### src/rtl/fir_xifu_wb.sv
`default_nettype none
// ============================================================================
// Module   : fir_xifu_wb
// Purpose  : FIR XIFU writeback stage - internal regfile write port plus a
//            small result FIFO returning one CV-X-IF result per instruction.
// Revision : 1.0 - initial release
// ============================================================================
module fir_xifu_wb #(
    parameter int NB_REGS    = 4,
    parameter int X_ID_WIDTH = 4,
    parameter int FIFO_DEPTH = 2
) (
    input  logic                       clk_i,
    input  logic                       rst_i,
    input  logic                       ex_valid_i,
    output logic                       ex_ready_o,
    input  logic [X_ID_WIDTH-1:0]      ex_id_i,
    input  logic [4:0]                 ex_rd_i,
    input  logic [31:0]                ex_result_i,
    input  logic                       ex_we_xrf_i,
    input  logic                       ex_we_int_i,
    output logic                       rf_write_o,
    output logic [$clog2(NB_REGS)-1:0] rf_rd_o,
    output logic [31:0]                rf_result_o,
    output logic                       x_result_valid_o,
    input  logic                       x_result_ready_i,
    output logic [X_ID_WIDTH-1:0]      x_result_id_o,
    output logic [31:0]                x_result_data_o,
    output logic [4:0]                 x_result_rd_o,
    output logic                       x_result_we_o,
    output logic                       busy_o
);

    localparam int c_RF_AW = $clog2(NB_REGS);
    localparam int c_PTR_W = $clog2(FIFO_DEPTH);
    localparam int c_CNT_W = c_PTR_W + 1;
    localparam int c_ENT_W = X_ID_WIDTH + 5 + 32 + 1;

    logic [c_ENT_W-1:0] r_mem [FIFO_DEPTH];
    logic [c_PTR_W-1:0] r_wptr;
    logic [c_PTR_W-1:0] r_rptr;
    logic [c_CNT_W-1:0] r_count;

    logic               r_rf_write;
    logic [c_RF_AW-1:0] r_rf_rd;
    logic [31:0]        r_rf_result;

    logic               w_full;
    logic               w_empty;
    logic               w_push;
    logic               w_pop;
    logic [c_ENT_W-1:0] w_head;

    // Full comes only from the registered count, so a pop never frees a slot
    // for a push in the same cycle and ready_i has no path to ex_ready_o.
    assign w_full  = (r_count == c_CNT_W'(FIFO_DEPTH));
    assign w_empty = (r_count == '0);
    assign w_push  = ex_valid_i & ~w_full;
    assign w_pop   = ~w_empty & x_result_ready_i;
    assign w_head  = r_mem[r_rptr];

    always_ff @(posedge clk_i) begin
        if (w_push) begin
            r_mem[r_wptr] <= {ex_id_i, ex_rd_i, ex_result_i, ex_we_xrf_i};
        end
    end

    always_ff @(posedge clk_i or posedge rst_i) begin
        if (rst_i) begin
            r_wptr  <= '0;
            r_rptr  <= '0;
            r_count <= '0;
        end else begin
            if (w_push) begin
                r_wptr <= r_wptr + c_PTR_W'(1);
            end
            if (w_pop) begin
                r_rptr <= r_rptr + c_PTR_W'(1);
            end
            case ({w_push, w_pop})
                2'b10:   r_count <= r_count + c_CNT_W'(1);
                2'b01:   r_count <= r_count - c_CNT_W'(1);
                default: r_count <= r_count;
            endcase
        end
    end

    always_ff @(posedge clk_i or posedge rst_i) begin
        if (rst_i) begin
            r_rf_write  <= 1'b0;
            r_rf_rd     <= '0;
            r_rf_result <= '0;
        end else begin
            r_rf_write <= w_push & ex_we_int_i;
            if (w_push & ex_we_int_i) begin
                r_rf_rd     <= ex_rd_i[c_RF_AW-1:0];
                r_rf_result <= ex_result_i;
            end
        end
    end

    // Result fields are forced to zero while empty so reset shows all-zero
    // outputs without needing a reset on the storage array.
    assign {x_result_id_o, x_result_rd_o, x_result_data_o, x_result_we_o} =
        w_empty ? '0 : w_head;

    assign x_result_valid_o = ~w_empty;
    assign ex_ready_o       = ~w_full;
    assign rf_write_o       = r_rf_write;
    assign rf_rd_o          = r_rf_rd;
    assign rf_result_o      = r_rf_result;
    assign busy_o           = ~w_empty | r_rf_write;

endmodule
`default_nettype wire

### config.mk
export PLATFORM = asap7
export DESIGN_NAME = fir_xifu_wb
export DESIGN_NICKNAME = d
export VERILOG_FILES = /design/src/rtl/fir_xifu_wb.sv
export SDC_FILE = /design/constraint.sdc
export NUM_CORES = 1
export LEC_CHECK = 0
export BUFFER_PORTS_ARGS = -buffer_cell BUFx2_ASAP7_75t_R
export CAP_MARGIN = 40
export CORE_ASPECT_RATIO = 1.2
export CORE_MARGIN = 0.75
export CORE_UTILIZATION = 56
export CORNER = TC
export CTS_CLUSTER_SIZE = 14
export DETAILED_ROUTE_END_ITERATION = 8
export GPL_ROUTABILITY_DRIVEN = 0
export HOLD_SLACK_MARGIN = 10.0
export PLACE_DENSITY = 0.89
export SLEW_MARGIN = 30
export SYNTH_ARGS = -nofsm -noshare
export SYNTH_HDL_FRONTEND = slang
export SYNTH_SLANG_ARGS = --single-unit
### constraint.sdc
# times in ps, capacitances in fF
create_clock -name clk_i -period 275 [get_ports clk_i]
set_clock_uncertainty 5 [all_clocks]
set_input_delay 55 -clock clk_i [delete_from_list [all_inputs] [get_ports clk_i]]
set_output_delay 55 -clock clk_i [all_outputs]
set_load 0.5 [all_outputs]
### asap7_excerpts/config.mk
# Some lines of asap7/config.mk
# A value set with ?= is a default, which the design's own settings replace.
export DONT_USE_CELLS          = *x1p*_ASAP7* *xp*_ASAP7*
export DONT_USE_CELLS          += SDF* ICG*
export IO_PLACER_H             ?= M4
export IO_PLACER_V             ?= M5
export PLACE_DENSITY ?= 0.60
export MIN_ROUTING_LAYER       ?= M2
export MIN_CLK_ROUTING_LAYER   ?= M4
export MAX_ROUTING_LAYER       ?= M7
### asap7_excerpts/tech.lef
# Some lines of asap7/lef/asap7_tech_1x_201209.lef
LAYER M1
  TYPE ROUTING ;
  DIRECTION VERTICAL ;
  PITCH 0.036 ;
  WIDTH 0.018 ;
END M1
LAYER M2
  TYPE ROUTING ;
  DIRECTION HORIZONTAL ;
  WIDTH 0.018 ;
  PITCH 0.045 0.036 ;
END M2
LAYER M3
  TYPE ROUTING ;
  DIRECTION VERTICAL ;
  PITCH 0.036 ;
  WIDTH 0.018 ;
END M3
LAYER M4
  TYPE ROUTING ;
  DIRECTION HORIZONTAL ;
  PITCH 0.048 ;
  WIDTH 0.024 ;
END M4
LAYER M5
  TYPE ROUTING ;
  DIRECTION VERTICAL ;
  PITCH 0.048 ;
  WIDTH 0.024 ;
END M5
LAYER M6
  TYPE ROUTING ;
  DIRECTION HORIZONTAL ;
  PITCH 0.064 ;
  WIDTH 0.032 ;
END M6
LAYER M7
  TYPE ROUTING ;
  DIRECTION VERTICAL ;
  PITCH 0.064 ;
  WIDTH 0.032 ;
  TYPE ROUTING ;
  DIRECTION VERTICAL ;
END M7
# Some lines of asap7/lef/asap7sc7p5t_28_R_1x_220121a.lef
SITE asap7sc7p5t
  CLASS CORE ;
  SIZE 0.054 BY 0.270 ;
END asap7sc7p5t
### asap7_excerpts/setRC.tcl
# Some lines of asap7/setRC.tcl
# Resistance in kohm and capacitance in fF, per um of wire. Final timing uses extracted values instead.
set_layer_rc -layer M2 -resistance 4.62311E-02 -capacitance 1.84542E-01
set_layer_rc -layer M3 -resistance 3.63251E-02 -capacitance 1.53955E-01
set_layer_rc -layer M4 -resistance 2.03083E-02 -capacitance 1.89434E-01
set_layer_rc -layer M5 -resistance 1.93005E-02 -capacitance 1.71593E-01
set_layer_rc -layer M6 -resistance 1.18619E-02 -capacitance 1.76146E-01
set_layer_rc -layer M7 -resistance 1.25311E-02 -capacitance 1.47030E-01
set_wire_rc -signal -resistance 3.23151E-02 -capacitance 1.73323E-01
set_wire_rc -clock -resistance 5.13971E-02 -capacitance 1.44549E-01
### asap7_excerpts/cells.lib
/* Excerpt of the cell library that the flow read, with its values unchanged. It holds, for a
   selection of cell families, the type with the most total area after synthesis of the first run.
   Some cells of the worst setup path after synthesis of the first run are included. Delay tables
   are given for some arcs of that path, cut to the rows and columns near its slews and loads. Of an
   arc's conditions, only those that set its delay on the path are kept. All files have the units
   and conditions of the first. Everything else is left out. */
/* asap7/lib/NLDM/asap7sc7p5t_INVBUF_RVT_TT_nldm_220122.lib.gz */
library (asap7sc7p5t_INVBUF_RVT_TT_nldm_211120) {
  delay_model : table_lookup;
  capacitive_load_unit (1,ff);
  leakage_power_unit : "1pW";
  time_unit : "1ps";
  voltage_unit : "1V";
  input_threshold_pct_fall : 50;
  input_threshold_pct_rise : 50;
  nom_temperature : 25;
  nom_voltage : 0.7;
  output_threshold_pct_fall : 50;
  output_threshold_pct_rise : 50;
  slew_lower_threshold_pct_fall : 10;
  slew_lower_threshold_pct_rise : 10;
  slew_upper_threshold_pct_fall : 90;
  slew_upper_threshold_pct_rise : 90;
  operating_conditions (PVT_0P7V_25C) {
    process : 1;
    temperature : 25;
    voltage : 0.7;
  }
  lu_table_template (delay_template_7x7_x1) {
    variable_1 : input_net_transition;
    variable_2 : total_output_net_capacitance;
  }
  cell (BUFx2_ASAP7_75t_R) {
    area : 0.0729;
    pin (Y) {
      direction : output;
      function : "A";
      timing () {
        related_pin : "A";
        timing_sense : positive_unate;
        timing_type : combinational;
        cell_rise (delay_template_7x7_x1) {
          index_1 ("10, 20, 40");
          index_2 ("2.88, 5.76, 11.52, 23.04");
          values ( \
            "22.2233, 28.3809, 39.8884, 62.7182", \
            "25.515, 31.5351, 43.0399, 65.9169", \
            "31.04, 37.1229, 48.6769, 71.4952" \
          );
        }
      }
    }
    pin (A) {
      direction : input;
      capacitance : 0.534279;
      rise_capacitance : 0.534279;
      fall_capacitance : 0.53423;
    }
  }
  cell (BUFx3_ASAP7_75t_R) {
    area : 0.08748;
    pin (Y) {
      direction : output;
      function : "A";
      timing () {
        related_pin : "A";
        timing_sense : positive_unate;
        timing_type : combinational;
        cell_rise (delay_template_7x7_x1) {
          index_1 ("10, 20, 40");
          index_2 ("5.76, 11.52, 23.04");
          values ( \
            "23.7218, 31.6066, 46.9681", \
            "26.961, 34.7612, 50.1283", \
            "32.3295, 40.228, 55.5787" \
          );
        }
      }
    }
    pin (A) {
      direction : input;
      capacitance : 0.62959;
      rise_capacitance : 0.62959;
      fall_capacitance : 0.629566;
    }
  }
  cell (INVx1_ASAP7_75t_R) {
    area : 0.04374;
    leakage_power () {
      value : 51.1588;
    }
    pin (Y) {
      direction : output;
      function : "!A";
    }
    pin (A) {
      direction : input;
      capacitance : 0.619928;
      rise_capacitance : 0.619928;
      fall_capacitance : 0.619647;
    }
  }
}
/* asap7/lib/NLDM/asap7sc7p5t_OA_RVT_TT_nldm_211120.lib.gz */
library (asap7sc7p5t_OA_RVT_TT_nldm_211120) {
  lu_table_template (delay_template_7x7_x1) {
    variable_1 : input_net_transition;
    variable_2 : total_output_net_capacitance;
  }
  cell (OA211x2_ASAP7_75t_R) {
    area : 0.11664;
    pin (Y) {
      direction : output;
      function : "(A1 * B * C) + (A2 * B * C)";
      timing () {
        related_pin : "C";
        timing_sense : positive_unate;
        timing_type : combinational;
        when : "(A1 * A2 * B)";
        cell_fall (delay_template_7x7_x1) {
          index_1 ("5, 10, 20, 40");
          index_2 ("1.44, 2.88");
          values ( \
            "37.0058, 41.0607", \
            "38.6479, 42.7264", \
            "42.104, 46.1781", \
            "49.774, 53.8421" \
          );
        }
      }
    }
    pin (A1) {
      direction : input;
      capacitance : 0.488092;
      rise_capacitance : 0.483123;
      fall_capacitance : 0.488092;
    }
    pin (A2) {
      direction : input;
      capacitance : 0.516908;
      rise_capacitance : 0.516651;
      fall_capacitance : 0.516908;
    }
    pin (B) {
      direction : input;
      capacitance : 0.393812;
      rise_capacitance : 0.393812;
      fall_capacitance : 0.387549;
    }
    pin (C) {
      direction : input;
      capacitance : 0.404454;
      rise_capacitance : 0.404454;
      fall_capacitance : 0.395856;
    }
  }
  cell (OA21x2_ASAP7_75t_R) {
    area : 0.10206;
    leakage_power () {
      value : 177.822;
    }
    pin (Y) {
      direction : output;
      function : "(A1 * B) + (A2 * B)";
    }
    pin (A1) {
      direction : input;
      capacitance : 0.554684;
      rise_capacitance : 0.547145;
      fall_capacitance : 0.554684;
    }
    pin (A2) {
      direction : input;
      capacitance : 0.584891;
      rise_capacitance : 0.583924;
      fall_capacitance : 0.584891;
    }
    pin (B) {
      direction : input;
      capacitance : 0.572654;
      rise_capacitance : 0.572654;
      fall_capacitance : 0.565111;
    }
  }
}
/* asap7/lib/NLDM/asap7sc7p5t_SEQ_RVT_TT_nldm_220123.lib */
library (asap7sc7p5t_SEQ_RVT_TT_nldm_220123) {
  lu_table_template (delay_template_7x7) {
    variable_1 : input_net_transition;
    variable_2 : total_output_net_capacitance;
  }
  cell (DFFASRHQNx1_ASAP7_75t_R) {
    area : 0.37908;
    pin (QN) {
      direction : output;
      function : "IQN";
      timing () {
        related_pin : "CLK";
        timing_sense : non_unate;
        timing_type : rising_edge;
        cell_rise (delay_template_7x7) {
          index_1 ("5, 10");
          index_2 ("0.72, 1.44, 2.88, 5.76");
          values ( \
            "51.286, 56.4726, 65.0016, 79.1087", \
            "53.0107, 58.1956, 66.7304, 80.8384" \
          );
        }
      }
    }
    pin (CLK) {
      direction : input;
      capacitance : 0.462899;
      rise_capacitance : 0.462899;
      fall_capacitance : 0.461096;
    }
    pin (D) {
      direction : input;
      capacitance : 0.561679;
      rise_capacitance : 0.561679;
      fall_capacitance : 0.558755;
    }
    pin (RESETN) {
      direction : input;
      capacitance : 0.73979;
      rise_capacitance : 0.73979;
      fall_capacitance : 0.737324;
    }
    pin (SETN) {
      direction : input;
      capacitance : 1.07945;
      rise_capacitance : 1.07724;
      fall_capacitance : 1.07945;
    }
    ff (IQN,IQNN) {
      clear : "!SETN";
      clocked_on : "CLK";
      next_state : "!D";
      preset : "!RESETN";
    }
  }
  cell (DFFHQNx1_ASAP7_75t_R) {
    area : 0.2916;
    leakage_power () {
      value : 229.737;
    }
    pin (QN) {
      direction : output;
      function : "IQN";
    }
    pin (CLK) {
      direction : input;
      capacitance : 0.474736;
      rise_capacitance : 0.474467;
      fall_capacitance : 0.474736;
    }
    pin (D) {
      direction : input;
      capacitance : 0.558822;
      rise_capacitance : 0.558822;
      fall_capacitance : 0.555706;
    }
    ff (IQN,IQNN) {
      clocked_on : "CLK";
      next_state : "!D";
    }
  }
}
/* asap7/lib/NLDM/asap7sc7p5t_SIMPLE_RVT_TT_nldm_211120.lib.gz */
library (asap7sc7p5t_SIMPLE_RVT_TT_nldm_211120) {
  lu_table_template (delay_template_7x7_x1) {
    variable_1 : input_net_transition;
    variable_2 : total_output_net_capacitance;
  }
  cell (NAND2x1_ASAP7_75t_R) {
    area : 0.08748;
    leakage_power () {
      value : 91.2355;
    }
    pin (Y) {
      direction : output;
      function : "(!A) + (!B)";
      timing () {
        related_pin : "A";
        timing_sense : negative_unate;
        timing_type : combinational;
        cell_fall (delay_template_7x7_x1) {
          index_1 ("10, 20, 40");
          index_2 ("0.72, 1.44, 2.88");
          values ( \
            "8.81233, 10.9406, 15.108", \
            "10.6367, 13.1409, 17.5877", \
            "13.2224, 16.3091, 21.5071" \
          );
        }
      }
    }
    pin (A) {
      direction : input;
      capacitance : 0.990183;
      rise_capacitance : 0.990183;
      fall_capacitance : 0.953971;
    }
    pin (B) {
      direction : input;
      capacitance : 0.990331;
      rise_capacitance : 0.988843;
      fall_capacitance : 0.990331;
    }
  }
}
== Word-level counts from Yosys, hierarchy flattened ==
Memories as Yosys holds them, arrays and structs flattened.
Index checks and enable logic that the tools add are counted.
Cells by class
  $add $sub $neg: 4
  eq/ne operators: 3
  mux-type cells: 4
  bitwise operators: 6
  reduce and logical (&&, ||, !) cells: 2
Operators by type and width (number)
  $mux W42: 1
  $eq A2 B2 Y1 const B: 2
  $pmux W2 S2: 1
  $and A1 B1 Y1: 3
  $add A1 B1 Y1 const B: 2
  $add A2 B1 Y2 const B: 1
  $eq A2 B1 Y1 const B: 1
  $logic_not A2 Y1: 1
  $mux W1: 2
  $not A1 Y1: 2
  $reduce_bool A2 Y1: 1
  $sub A2 B1 Y2 const B: 1
  $or A1 B1 Y1: 1
Storage, ports and cells
  flip-flop bits (word level): 39
  memory bits (writable): 84
  input port bits: 47
  output and inout port bits: 80
  memories: 1
Memories
  r_mem: depth 2, width 42, read ports 1, clocked after Yosys merged registers in 0, wr ports 1, line 39  | logic [c_ENT_W-1:0] r_mem [FIFO_DEPTH];

== Logic depth before layout (Yosys ltp) ==
Gate-level depths: netlist of the first run.
  depth in word-level cells: 5
  gate-level depth with buffers: 7
  gate-level depth less buffers: 4

== Least setup slack after synthesis of the first run ==
OpenSTA, ideal clock, no wires.
  kind: register to output
  from: register r_rptr
  to: output port x_result_data_o[10]
  arrival time: 182.7 ps
  data required time: 215.0 ps
  slack: 32.3 ps
  stages on the path, launching flop included: 5
  path buffers: 2
  cell sequence: DFFASRHQNx1 -> BUFx2 -> BUFx3 -> NAND2x1 -> OA211x2
Between the ends
  cells in the longest elaborated chain, start to end: 2
RTL lines
  start, declared: line 41  | logic [c_PTR_W-1:0] r_rptr;
  start signal, assigned: line 78  | r_rptr <= r_rptr + c_PTR_W'(1);
  $mem_v2 Z2 W42
  $mux W42: line 105  | w_empty ? '0 : w_head;
  end, declared: line 28  | output logic [31:0] x_result_data_o,
No other way between the ends.

== Final worst setup path of the first run ==
  from: register r_rptr
  to: output port x_result_id_o[2]
Between the ends
  cells in the longest elaborated chain, start to end: 2
RTL lines
  $mem_v2 Z2 W42
  $mux W42: line 105
  end, declared: line 27  | output logic [X_ID_WIDTH-1:0] x_result_id_o,
No other way between the ends.

== The excerpt's cells in the synthesized netlist of the first run ==
Instances and area
  DFFHQNx1: number 84, area of all instances 24.494 um2
  DFFASRHQNx1: number 39, area of all instances 14.784 um2
  OA21x2: number 97, area of all instances 9.900 um2
  NAND2x1: number 111, area of all instances 9.710 um2
  OA211x2: number 44, area of all instances 5.132 um2
  INVx1: number 81, area of all instances 3.543 um2
  BUFx2: number 17, area of all instances 1.239 um2
  BUFx3: number 11, area of all instances 0.962 um2
  other types (16): number 107, area of all instances 10.570 um2
  all cells: number 591, area of all instances 80.336 um2

== Cell delays on the worst setup path before layout of the first run ==
OpenSTA, ideal clock, no wires.
Launch
  kind: register to output
  launch clock arrival: 0.0 ps
Arcs
  DFFASRHQNx1: timing arc CLK -> QN, edges rise -> rise, input slew 0.0 ps, fanout 4, load 2.14 fF, cell delay 58.9 ps, output arrival 58.9 ps
  BUFx2: timing arc A -> Y, edges rise -> rise, input slew 32.6 ps, fanout 10, load 7.72 fF, cell delay 39.0 ps, output arrival 97.9 ps
  BUFx3: timing arc A -> Y, edges rise -> rise, input slew 37.6 ps, fanout 10, load 9.90 fF, cell delay 37.4 ps, output arrival 135.2 ps
  NAND2x1: timing arc A -> Y, edges rise -> fall, input slew 33.3 ps, fanout 1, load 0.40 fF, cell delay 11.1 ps, output arrival 146.3 ps
  OA211x2: timing arc C -> Y, edges fall -> fall, input slew 11.2 ps, fanout 1, load 0.50 fF, cell delay 36.4 ps, output arrival 182.7 ps
End of the path
  arrival time: 182.7 ps
  data required time: 215.0 ps
  slack: 32.3 ps

==> flow_summary_export.csv, run 1 <==
group,metric,value,unit
status,outcome,"complete, but fails checks",
status,violations,"negative setup slack",
finish,syn2layout_area_growth,32.9,%
route,wl,1770,µm
yosys,synth-seq-cells,123,
route,drt-wirelength-per-cell,1.86,µm
route,initialDrtViolationCount,108,
clocking,cts.sinks,123,
global_routing,track_usage,0.114,
sta,setup-violations-final,74,
route,drc,0,
place,io_buffer_count,126,
finish,layout.cells.non_filler,951,
clocking,cts-root-buf,"BUFx4",
route,num_vias,6110,
sta,fin_ws,-51.0,ps
clocking,cts-htree-levels,4,
sta,hold_ws,13.4,ps
sta,slew_headroom,0.676,
power_and_ir_drop,p_sw_frac,0.313,
yosys,ys_top_cells_by_area,"DFFHQNx1 30%, DFFASRHQNx1 18%, OA21x2 12%",
yosys,synth_top_area_frac,0.305,
critical_path,critPathRequiredTime,215,ps
critical_path,endpoint_kind,"output pin",
critical_path,cp.arrival,266,ps
power_and_ir_drop,power_frac_comb,0.434,
clocking,cts_tree,"built",
power_and_ir_drop,p_leak,89.1,nW
yosys,synth_area,80.3,µm²
yosys,syn-instance-count,591,
global_routing,grt_pass1_vias,5759,
finish,fin_nets,889,
yosys,yosys.area.top_type,"DFFHQNx1",
route,firstDrtPassIters,4,
floorplanning,io_pins,127,
finish,antenna_cells,0,
place,pre_cts_slack,22.6,ps
place,place_hpwl,1050,µm
power_and_ir_drop,p_clk_frac,0.193,
finish,final_area,107,µm²
floorplanning,rows,48,
sta,fmax,3.07,GHz
yosys,ys_types,24,
sta,drv_slew,0,
clocking,clock_latency,83,ps
power_and_ir_drop,powerDensity,26700,nW/µm²
power_and_ir_drop,p_switching,894,µW
place,place_inst,823,
route,ant_nets,0,
route,viasPerCell,6.42,
critical_path,cp_max_fo,10,
power_and_ir_drop,ir_drop,13.5,mV
floorplanning,die_x,12.4,µm
run,max_cap_violations,0,
yosys,yosysWarnings,1,
global_routing,grt_max_degree,45,
clocking,clockBufferDepth,2,
global_routing,gr-total-overflow,0,
sta,hold_viol,0,
clocking,clkSlewWorstSetupHoldPaths,15,ps
yosys,synth.avg_cell_area,0.136,µm²
hold_path,hp-class,"in2reg",
yosys,yosysSeqAreaShare,0.489,
floorplanning,die-height,14.6,µm
sta,worstMarginPinSlew,104,ps
global_routing,grt_pass1_wl,2640,µm
critical_path,worstSetupPathType,"reg2out",
floorplanning,coreArea,141,µm²
place,placed_cell_area,91.5,µm²
floorplanning,fp.dieArea,182,µm²
finish,utilization,0.755,
finish,drive_gt1_frac,0.558,
critical_path,cp-start-kind,"flip-flop",
sta,period_share,1.19,
power_and_ir_drop,sequentialPowerShare,0.373,
power_and_ir_drop,p_int,1.96,mW
clocking,cts_made_buffers,17,
sta,fin_crit,326,ps
sta,rsz0062_at_grt,"true",
floorplanning,start_util,0.568,
cell usage after synthesis:
master and n:
OR3x1 1, BUFx3 11, NAND2x1 111, XNOR2x2 1
OA211x2 44, AO211x2 1, INVx2 2, INVx1 81
OAI21x1 1, DFFHQNx1 84, AND2x2 3, NOR2x1 21
INVx3 2, AO21x1 8, BUFx4f 4, BUFx6f 6
BUFx2 17, BUFx12f 2, OA21x2 97, OR2x2 34
AND3x1 1, TIEHIx1 1, AO21x2 19, DFFASRHQNx1 39
repair_timing:
action | CTS | global route
gates cloned | 6 | 3
hold endpoints to repair | 141 | 37
endpoints found under the setup margin | 45 | 160
pin swaps | 2 | 15
hold buffers | 54 | 22
setup buffers | 9 | 4
gates resized for setup | 62 | 36
routing by layer:
metal  wire length [µm]  GRT usage  up-vias
M5                   72     0.0368        0
M2                  578      0.241     3256
M7                    0          0        -
M3                  941      0.242      420
M4                  177     0.0334       96
M1                    -          -     2338
M6                    0          0        0
metrics by stage:
stage | TNS (ps) | power, mW
after floorplan | 0 | 1.89
after global routing | -2687 | 2.94
after global placement | 0 | 2.10
after detailed placement | 0 | 2.12
after CTS | -2202 | 2.80
final | -2187 | 2.85
worst max-delay path, stage by stage (launching register included):
cell         delay (ps)
DFFASRHQNx1          62
BUFx6f               27
BUFx12f              22
NAND2x1              11
OA211x2              39
BUFx3                19
cell families (layout without fill, tap and decap cells):
logic type / Yosys count / in the layout / share of synthesized area
flops: 123 / 123 / 0.489
buf+inv: 125 / 351 / 0.0980
other cells: 1 / 39 / 0.000544
simple gates: 171 / 171 / 0.186
compound gates: 170 / 170 / 0.224
xor+xnor: 1 / 1 / 0.00200
path summary, 6_finish.rpt:
path	cells past startpoint	start	slack [ps]	end
max	5	r_rptr	-51	x_result_id_o[2]
min	3	ex_result_i[16]	13	r_mem[1][17]
max reg2reg	6	r_count[0]	-11	r_mem[0][13]
min reg2reg	2	r_mem[1][1]	61	r_mem[1][1]
max in group asynchronous	5	rst_i	189	rf_result_o[27]
min in group asynchronous	5	rst_i	25	r_count[0]
power by group through the flow:
stage               combinational, mW  clock (mW)  sequential, mW
global route                     1.29       0.571            1.08
floorplan                       0.830           0            1.06
global placement                 1.03           0            1.07
finish                           1.24       0.551            1.07
CTS                              1.19       0.552            1.06
detailed placement               1.04           0            1.08
final cells by class:
type / instances / area, µm²
Tap cell: 96 / 2.80
Clock buffer: 20 / 3.92
Fill cell: 590 / 34.6
Timing Repair Buffer: 234 / 20.4
Tie cell: 39 / 1.71
Inverter: 85 / 4.08
Clock inverter: 12 / 1.08
Sequential cell: 123 / 39.3
Multi-Input combinational cell: 342 / 33.5
cells in the final DEF, fill, tap and decap left out, types with 2 or more instances in the layout:
cell / count
AND2x2: 3
AO21x1: 6
AO21x2: 21
BUFx10: 18
BUFx12f: 8
BUFx2: 163
BUFx3: 49
BUFx6f: 13
BUFx8: 2
DFFASRHQNx1: 39
DFFHQNx1: 84
INVx1: 81
INVx3: 4
INVx4: 6
INVx5: 3
NAND2x1: 105
NAND2x2: 6
NOR2x1: 21
OA211x2: 44
OA21x2: 97
OR2x2: 34
TIEHIx1: 39
state kept, by name (all words and copies together) (netlist names):
| signal | flops |
|---|---|
| r_wptr | 1 |
| rf_rd_o | 2 |
| r_count | 2 |
| r_mem | 84 |
| rf_write_o | 1 |
| rf_result_o | 32 |
| r_rptr | 1 |
(Power assumes the default switching activity.)
==> run 2: changes to the inputs <==
--- a/constraint.sdc
+++ b/constraint.sdc
@@ -4,3 +4,3 @@
 set_input_delay 55 -clock clk_i [delete_from_list [all_inputs] [get_ports clk_i]]
 set_output_delay 55 -clock clk_i [all_outputs]
-set_load 0.5 [all_outputs]
+set_load 2 [all_outputs]
==> run 2 against run 1 <==
  * The run still ends with negative setup slack unresolved
  * Clock power is 5.1% higher
  * Sequential power hardly changed
  * Hold slack improved by 0.34 ps
  * Wire length down 0.85%
  * Worst setup slack worse by 12 ps
  * Global-route usage is 0.21 points higher
  * Critical path depth fell by 1
  * Sequential cell count unchanged
  * Critical path type unchanged
==> flow_summary_export.csv, run 2 (synthesized netlist as in run 1, its figures left out) <==
group,metric,value,unit
clocking,cts.sinks,123,
sta,worstMarginPinSlew,103,ps
clocking,clockBufferDepth,2,
finish,antenna_cells,0,
finish,largest_reg_flops,84,
hold_path,worstHoldStart,"ex_result_i[7]",
critical_path,cp-start-kind,"flip-flop",
finish,fillCellCount,616,
critical_path,worstSetupPathType,"reg2out",
route,num_vias,6072,
floorplanning,coreArea,141,µm²
sta,hold_viol,0,
route,wl,1760,µm
route,drt-wirelength-per-cell,1.84,µm
critical_path,critPathRequiredTime,215,ps
finish,multiInputGateArea,33.3,µm²
critical_path,reg2reg_slack,6,ps
route,viasPerCell,6.37,
critical_path,cp_max_fo,28,
sta,slew_headroom,0.678,
hold_path,hp-class,"in2reg",
power_and_ir_drop,powerDensity,28200,nW/µm²
critical_path,rr_worst_depth,6,
clocking,clkSlewWorstSetupHoldPaths,14,ps
finish,drive_gt1_frac,0.554,
sta,drv_slew,0,
global_routing,track_usage,0.116,
floorplanning,die_x,12.4,µm
global_routing,grt_pass1_vias,5846,
floorplanning,fp.dieArea,182,µm²
place,place_hpwl,1100,µm
clocking,cts_made_buffers,17,
clocking,cts-htree-levels,4,
clocking,cts-root-buf,"BUFx4",
route,ant_nets,0,
sta,fin_ws,-63.3,ps
sta,fmax,2.96,GHz
finish,fin_nets,891,
critical_path,regToRegStartpoint,"r_count[1]",
finish,layout_common_cells,"169 x BUFx2, 109 x NAND2x1, 97 x OA21x2, 84 x DFFHQNx1, 81 x INVx1",
floorplanning,rows,48,
place,io_buffer_count,126,
floorplanning,io_pins,127,
run,max_cap_violations,0,
route,initialDrtViolationCount,156,
sta,fin_crit,338,ps
route,drc,0,
floorplanning,start_util,0.568,
sta,rsz0062_at_grt,"true",
clocking,clock_latency,81,ps
critical_path,critPathLaunch,"r_count[0]",
finish,regMostFlops,"r_mem",
global_routing,grt_max_degree,43,
power_and_ir_drop,total_power,3.03,mW
finish,syn2layout_area_growth,33.6,%
critical_path,endpoint_kind,"output pin",
sta,setup-violations-final,44,
clocking,cts_tree,"built",
power_and_ir_drop,p_leak,90.2,nW
status,violations,"negative setup slack",
route,firstDrtPassIters,4,
sta,period_share,1.23,
floorplanning,die-height,14.6,µm
global_routing,grt_pass1_wl,2680,µm
finish,utilization,0.759,
critical_path,r2r_end,"rf_result_o[24]",
critical_path,crit_end,"x_result_data_o[0]",
finish,seq_area,39.3,µm²
critical_path,cp.arrival,278,ps
finish,final_common_cell,"BUFx2",
global_routing,gr-total-overflow,0,
power_and_ir_drop,ir_drop,16.9,mV
status,outcome,"complete, but fails checks",
run 2: cell types whose count changed in the layout (fill, tap and decap cells not counted):
cell,before,now
BUFx6f,13,30
CKINVDCx8,1,0
BUFx2,163,169
BUFx3,49,32
INVx4,6,4
INVx5,3,1
NAND2x1,105,109
BUFx10,18,21
BUFx12f,8,6
NAND2x2,6,2
run 2: critical path, cell delays in order, from the launching register on:
cell and delay [ps]:
DFFASRHQNx1 67, NAND2x1 18, BUFx6f 26, OA211x2 54
BUFx6f 20
run 2: cell type report:
type	count	share of cell area
Clock inverter	7	0.00570
Tap cell	96	0.0261
Inverter	85	0.0359
Multi-Input combinational cell	342	0.310
Tie cell	39	0.0159
Timing Repair Buffer	236	0.197
Clock buffer	25	0.0436
Sequential cell	123	0.366
run 2: power by group:
group	internal, mW	switching (mW)
sequential	0.905	0.162
clock	0.357	0.222
combinational	0.789	0.592
total	2.05	0.976
run 2: worst min path at each step:
| stage | end | slack [ps] | cells after the start |
|---|---|---|---|
| 2_1_floorplan | r_mem[0][0] | 58 | 1 |
| 5_1_grt | r_mem[1][24] | 10 | 3 |
| 3_5_place_dp | r_mem[1][11] | 60 | 2 |
| 6_report | r_mem[0][8] | 14 | 3 |
| 4_1_cts | r_mem[0][10] | 10 | 3 |
| 3_3_place_gp | r_mem[1][41] | 60 | 2 |
run 2: timing repair:
action	CTS	global route
hold buffers	51	28
gates cloned	5	0
resized for setup	49	46
setup buffers	4	5
setup endpoints to repair	45	69
hold endpoints to repair	150	52
pin swaps	13	1
run 2: routing by layer:
layer,vias to the layer above,track usage,routed length (µm)
M1,2342,-,-
M2,3249,0.235,575
M3,385,0.254,957
M4,96,0.0372,155
M5,0,0.0352,66
M6,0,0,0
M7,-,0,0
run 2: per-stage QoR:
step | hold WS (ps) | cells | TNS [ps] | cell area, µm² | worst slack, ps
3_5_place_dp | 60.3 | 829 | 0 | 92.0 | 20.8
2_1_floorplan | 58.2 | 629 | 0 | 82.0 | 28.1
5_1_grt | 9.96 | 953 | -2709 | 107 | -70.8
3_3_place_gp | 60.5 | 829 | 0 | 92.0 | 27.2
4_1_cts | 10.4 | 921 | -2197 | 103 | -53.9
6_report | 13.8 | 953 | -2362 | 107 | -63.3
==> run 3: changes to the inputs <==
Settings changed: CORE_UTILIZATION 56 to 50, PLACE_DENSITY 0.89 to 0.85.
Clock period 275 ps to 270 ps, I/O delays scaled along.
==> run 3 against run 2 <==
  * Via count is 2.8% higher
  * Count of clock-buffer cells in the layout is 5 higher
  * Non-clock buffer count is 28 higher
  * Cell area is 5.9% higher
  * Largest cell class unchanged
  * Worst setup slack better by 6.1 ps
  * The run still ends with negative setup slack unresolved
  * Utilization is 4.5 points lower
==> flow_summary_export.csv, run 3 (synthesized netlist as in run 1, its figures left out) <==
group,metric,value,unit
status,outcome,"complete, but fails checks",
status,violations,"negative setup slack",
route,firstDrtPassIters,4,
global_routing,grt_max_degree,45,
sta,fmax,3.06,GHz
clocking,cts.sinks,123,
global_routing,gr-total-overflow,0,
finish,fillCellCount,673,
clocking,cts_tree,"built",
sta,period_share,1.21,
floorplanning,coreArea,159,µm²
sta,setup-violations-final,64,
power_and_ir_drop,powerDensity,28700,nW/µm²
floorplanning,start_util,0.505,
floorplanning,die_x,13.1,µm
clocking,clockBufferDepth,2,
route,drt-wirelength-per-cell,1.91,µm
sta,fin_crit,327,ps
clocking,clkSlewWorstSetupHoldPaths,14,ps
route,num_vias,6240,
floorplanning,rows,51,
sta,rsz0062_at_grt,"true",
floorplanning,die-height,15.4,µm
global_routing,track_usage,0.110,
sta,worstMarginPinSlew,89.4,ps
power_and_ir_drop,ir_drop,8.36,mV
place,place_hpwl,1110,µm
sta,hold_viol,0,
sta,slew_headroom,0.721,
global_routing,grt_pass1_vias,5974,
place,placed_cell_area,92.2,µm²
floorplanning,io_pins,127,
sta,drv_slew,0,
finish,layout_common_cells,"180 x BUFx2, 97 x OA21x2, 84 x DFFHQNx1, 82 x NAND2x1, 81 x INVx1",
hold_path,hp-class,"in2reg",
finish,regMostFlops,"r_mem",
critical_path,critPathRequiredTime,211,ps
run,max_cap_violations,0,
place,io_buffer_count,126,
finish,final_common_cell,"BUFx2",
finish,fin_nets,919,
critical_path,cp_max_fo,8,
finish,syn2layout_area_growth,41.4,%
critical_path,worstSetupPathType,"reg2out",
finish,antenna_cells,0,
finish,drive_gt1_frac,0.600,
global_routing,grt_pass1_wl,2780,µm
power_and_ir_drop,total_power,3.26,mW
clocking,cts-root-buf,"BUFx4",
power_and_ir_drop,p_leak,99.2,nW
critical_path,cp.arrival,268,ps
sta,hold_ws,12.9,ps
finish,largest_reg_flops,84,
sta,fin_ws,-57.1,ps
route,viasPerCell,6.32,
clocking,cts_made_buffers,17,
critical_path,cp-start-kind,"flip-flop",
route,initialDrtViolationCount,132,
route,dr_wl_m3,1010,µm
finish,final_area,114,µm²
floorplanning,fp.dieArea,201,µm²
route,wl_m2,628,µm
route,dr_wl_m4,181,µm
clocking,clock_latency,82,ps
clocking,cts-htree-levels,4,
route,ant_nets,0,
route,wl,1890,µm
critical_path,endpoint_kind,"output pin",
route,drc,0,
[run 3: stage by stage]
| stage | cells | worst slack, ps | util | setup TNS, ps |
|---|---|---|---|---|
| 6_report | 987 | -57.1 | 0.714 | -2382 |
| 5_1_grt | 987 | -68.2 | 0.714 | -2977 |
| 4_1_cts | 958 | -57.0 | 0.673 | -2410 |
| 3_5_place_dp | 836 | 13.1 | 0.580 | 0 |
| 3_3_place_gp | 836 | 19.2 | 0.580 | 0 |
| 2_1_floorplan | 629 | 24.1 | - | 0 |
[run 3: final timing paths]
check,slack (ps),startpoint,cells past startpoint,to
max,-57,r_rptr,5,x_result_data_o[21]
min,13,ex_result_i[22],3,r_mem[1][23]
max reg2reg,-8,r_count[0],8,r_mem[0][26]
min reg2reg,61,r_mem[1][39],2,r_mem[1][39]
max in group asynchronous,190,rst_i,5,rf_result_o[15]
min in group asynchronous,27,rst_i,5,rf_result_o[0]
[run 3: what timing repair did]
action                                 4_1_cts  5_1_grt
cloned                                       4       10
pin swaps                                    2        9
hold buffers                                81       13
resized for setup                           85       69
setup buffers                                5        7
setup endpoints to repair                   45      138
endpoints found under the hold margin      159       18
[run 3: metal layers]
layer,track usage,share of wire,vias to the layer above
M1,-,-,2398
M2,0.221,0.33,3286
M3,0.247,0.53,465
M4,0.0322,0.096,91
M5,0.0331,0.037,0
M6,0,0,0
M7,0,0,-
[run 3: power by group]
part | leakage (nW) | internal, mW | switching (mW)
clock network | 8.29 | 0.419 | 0.215
registers | 26.5 | 0.922 | 0.183
logic | 64.4 | 0.883 | 0.643
total | 99.2 | 2.22 | 1.04
[run 3: final cells by class]
| cell class | count | area, µm² | share of cell area |
|---|---|---|---|
| clock inverter | 2 | 0.146 | 0.00128 |
| inverter | 85 | 3.82 | 0.0336 |
| tap | 102 | 2.97 | 0.0262 |
| timing repair buffer | 264 | 25.2 | 0.222 |
| sequential | 123 | 39.3 | 0.346 |
| clock buffer | 30 | 5.57 | 0.0490 |
| multi-input combinational | 342 | 34.9 | 0.307 |
| tie | 39 | 1.71 | 0.0150 |
[run 3: critical path: stages (launching register included)]
cell and delay [ps]:
DFFASRHQNx1 58, BUFx6f 30, BUFx6f 25, NAND2x1 10
OA211x2 39, BUFx3 21
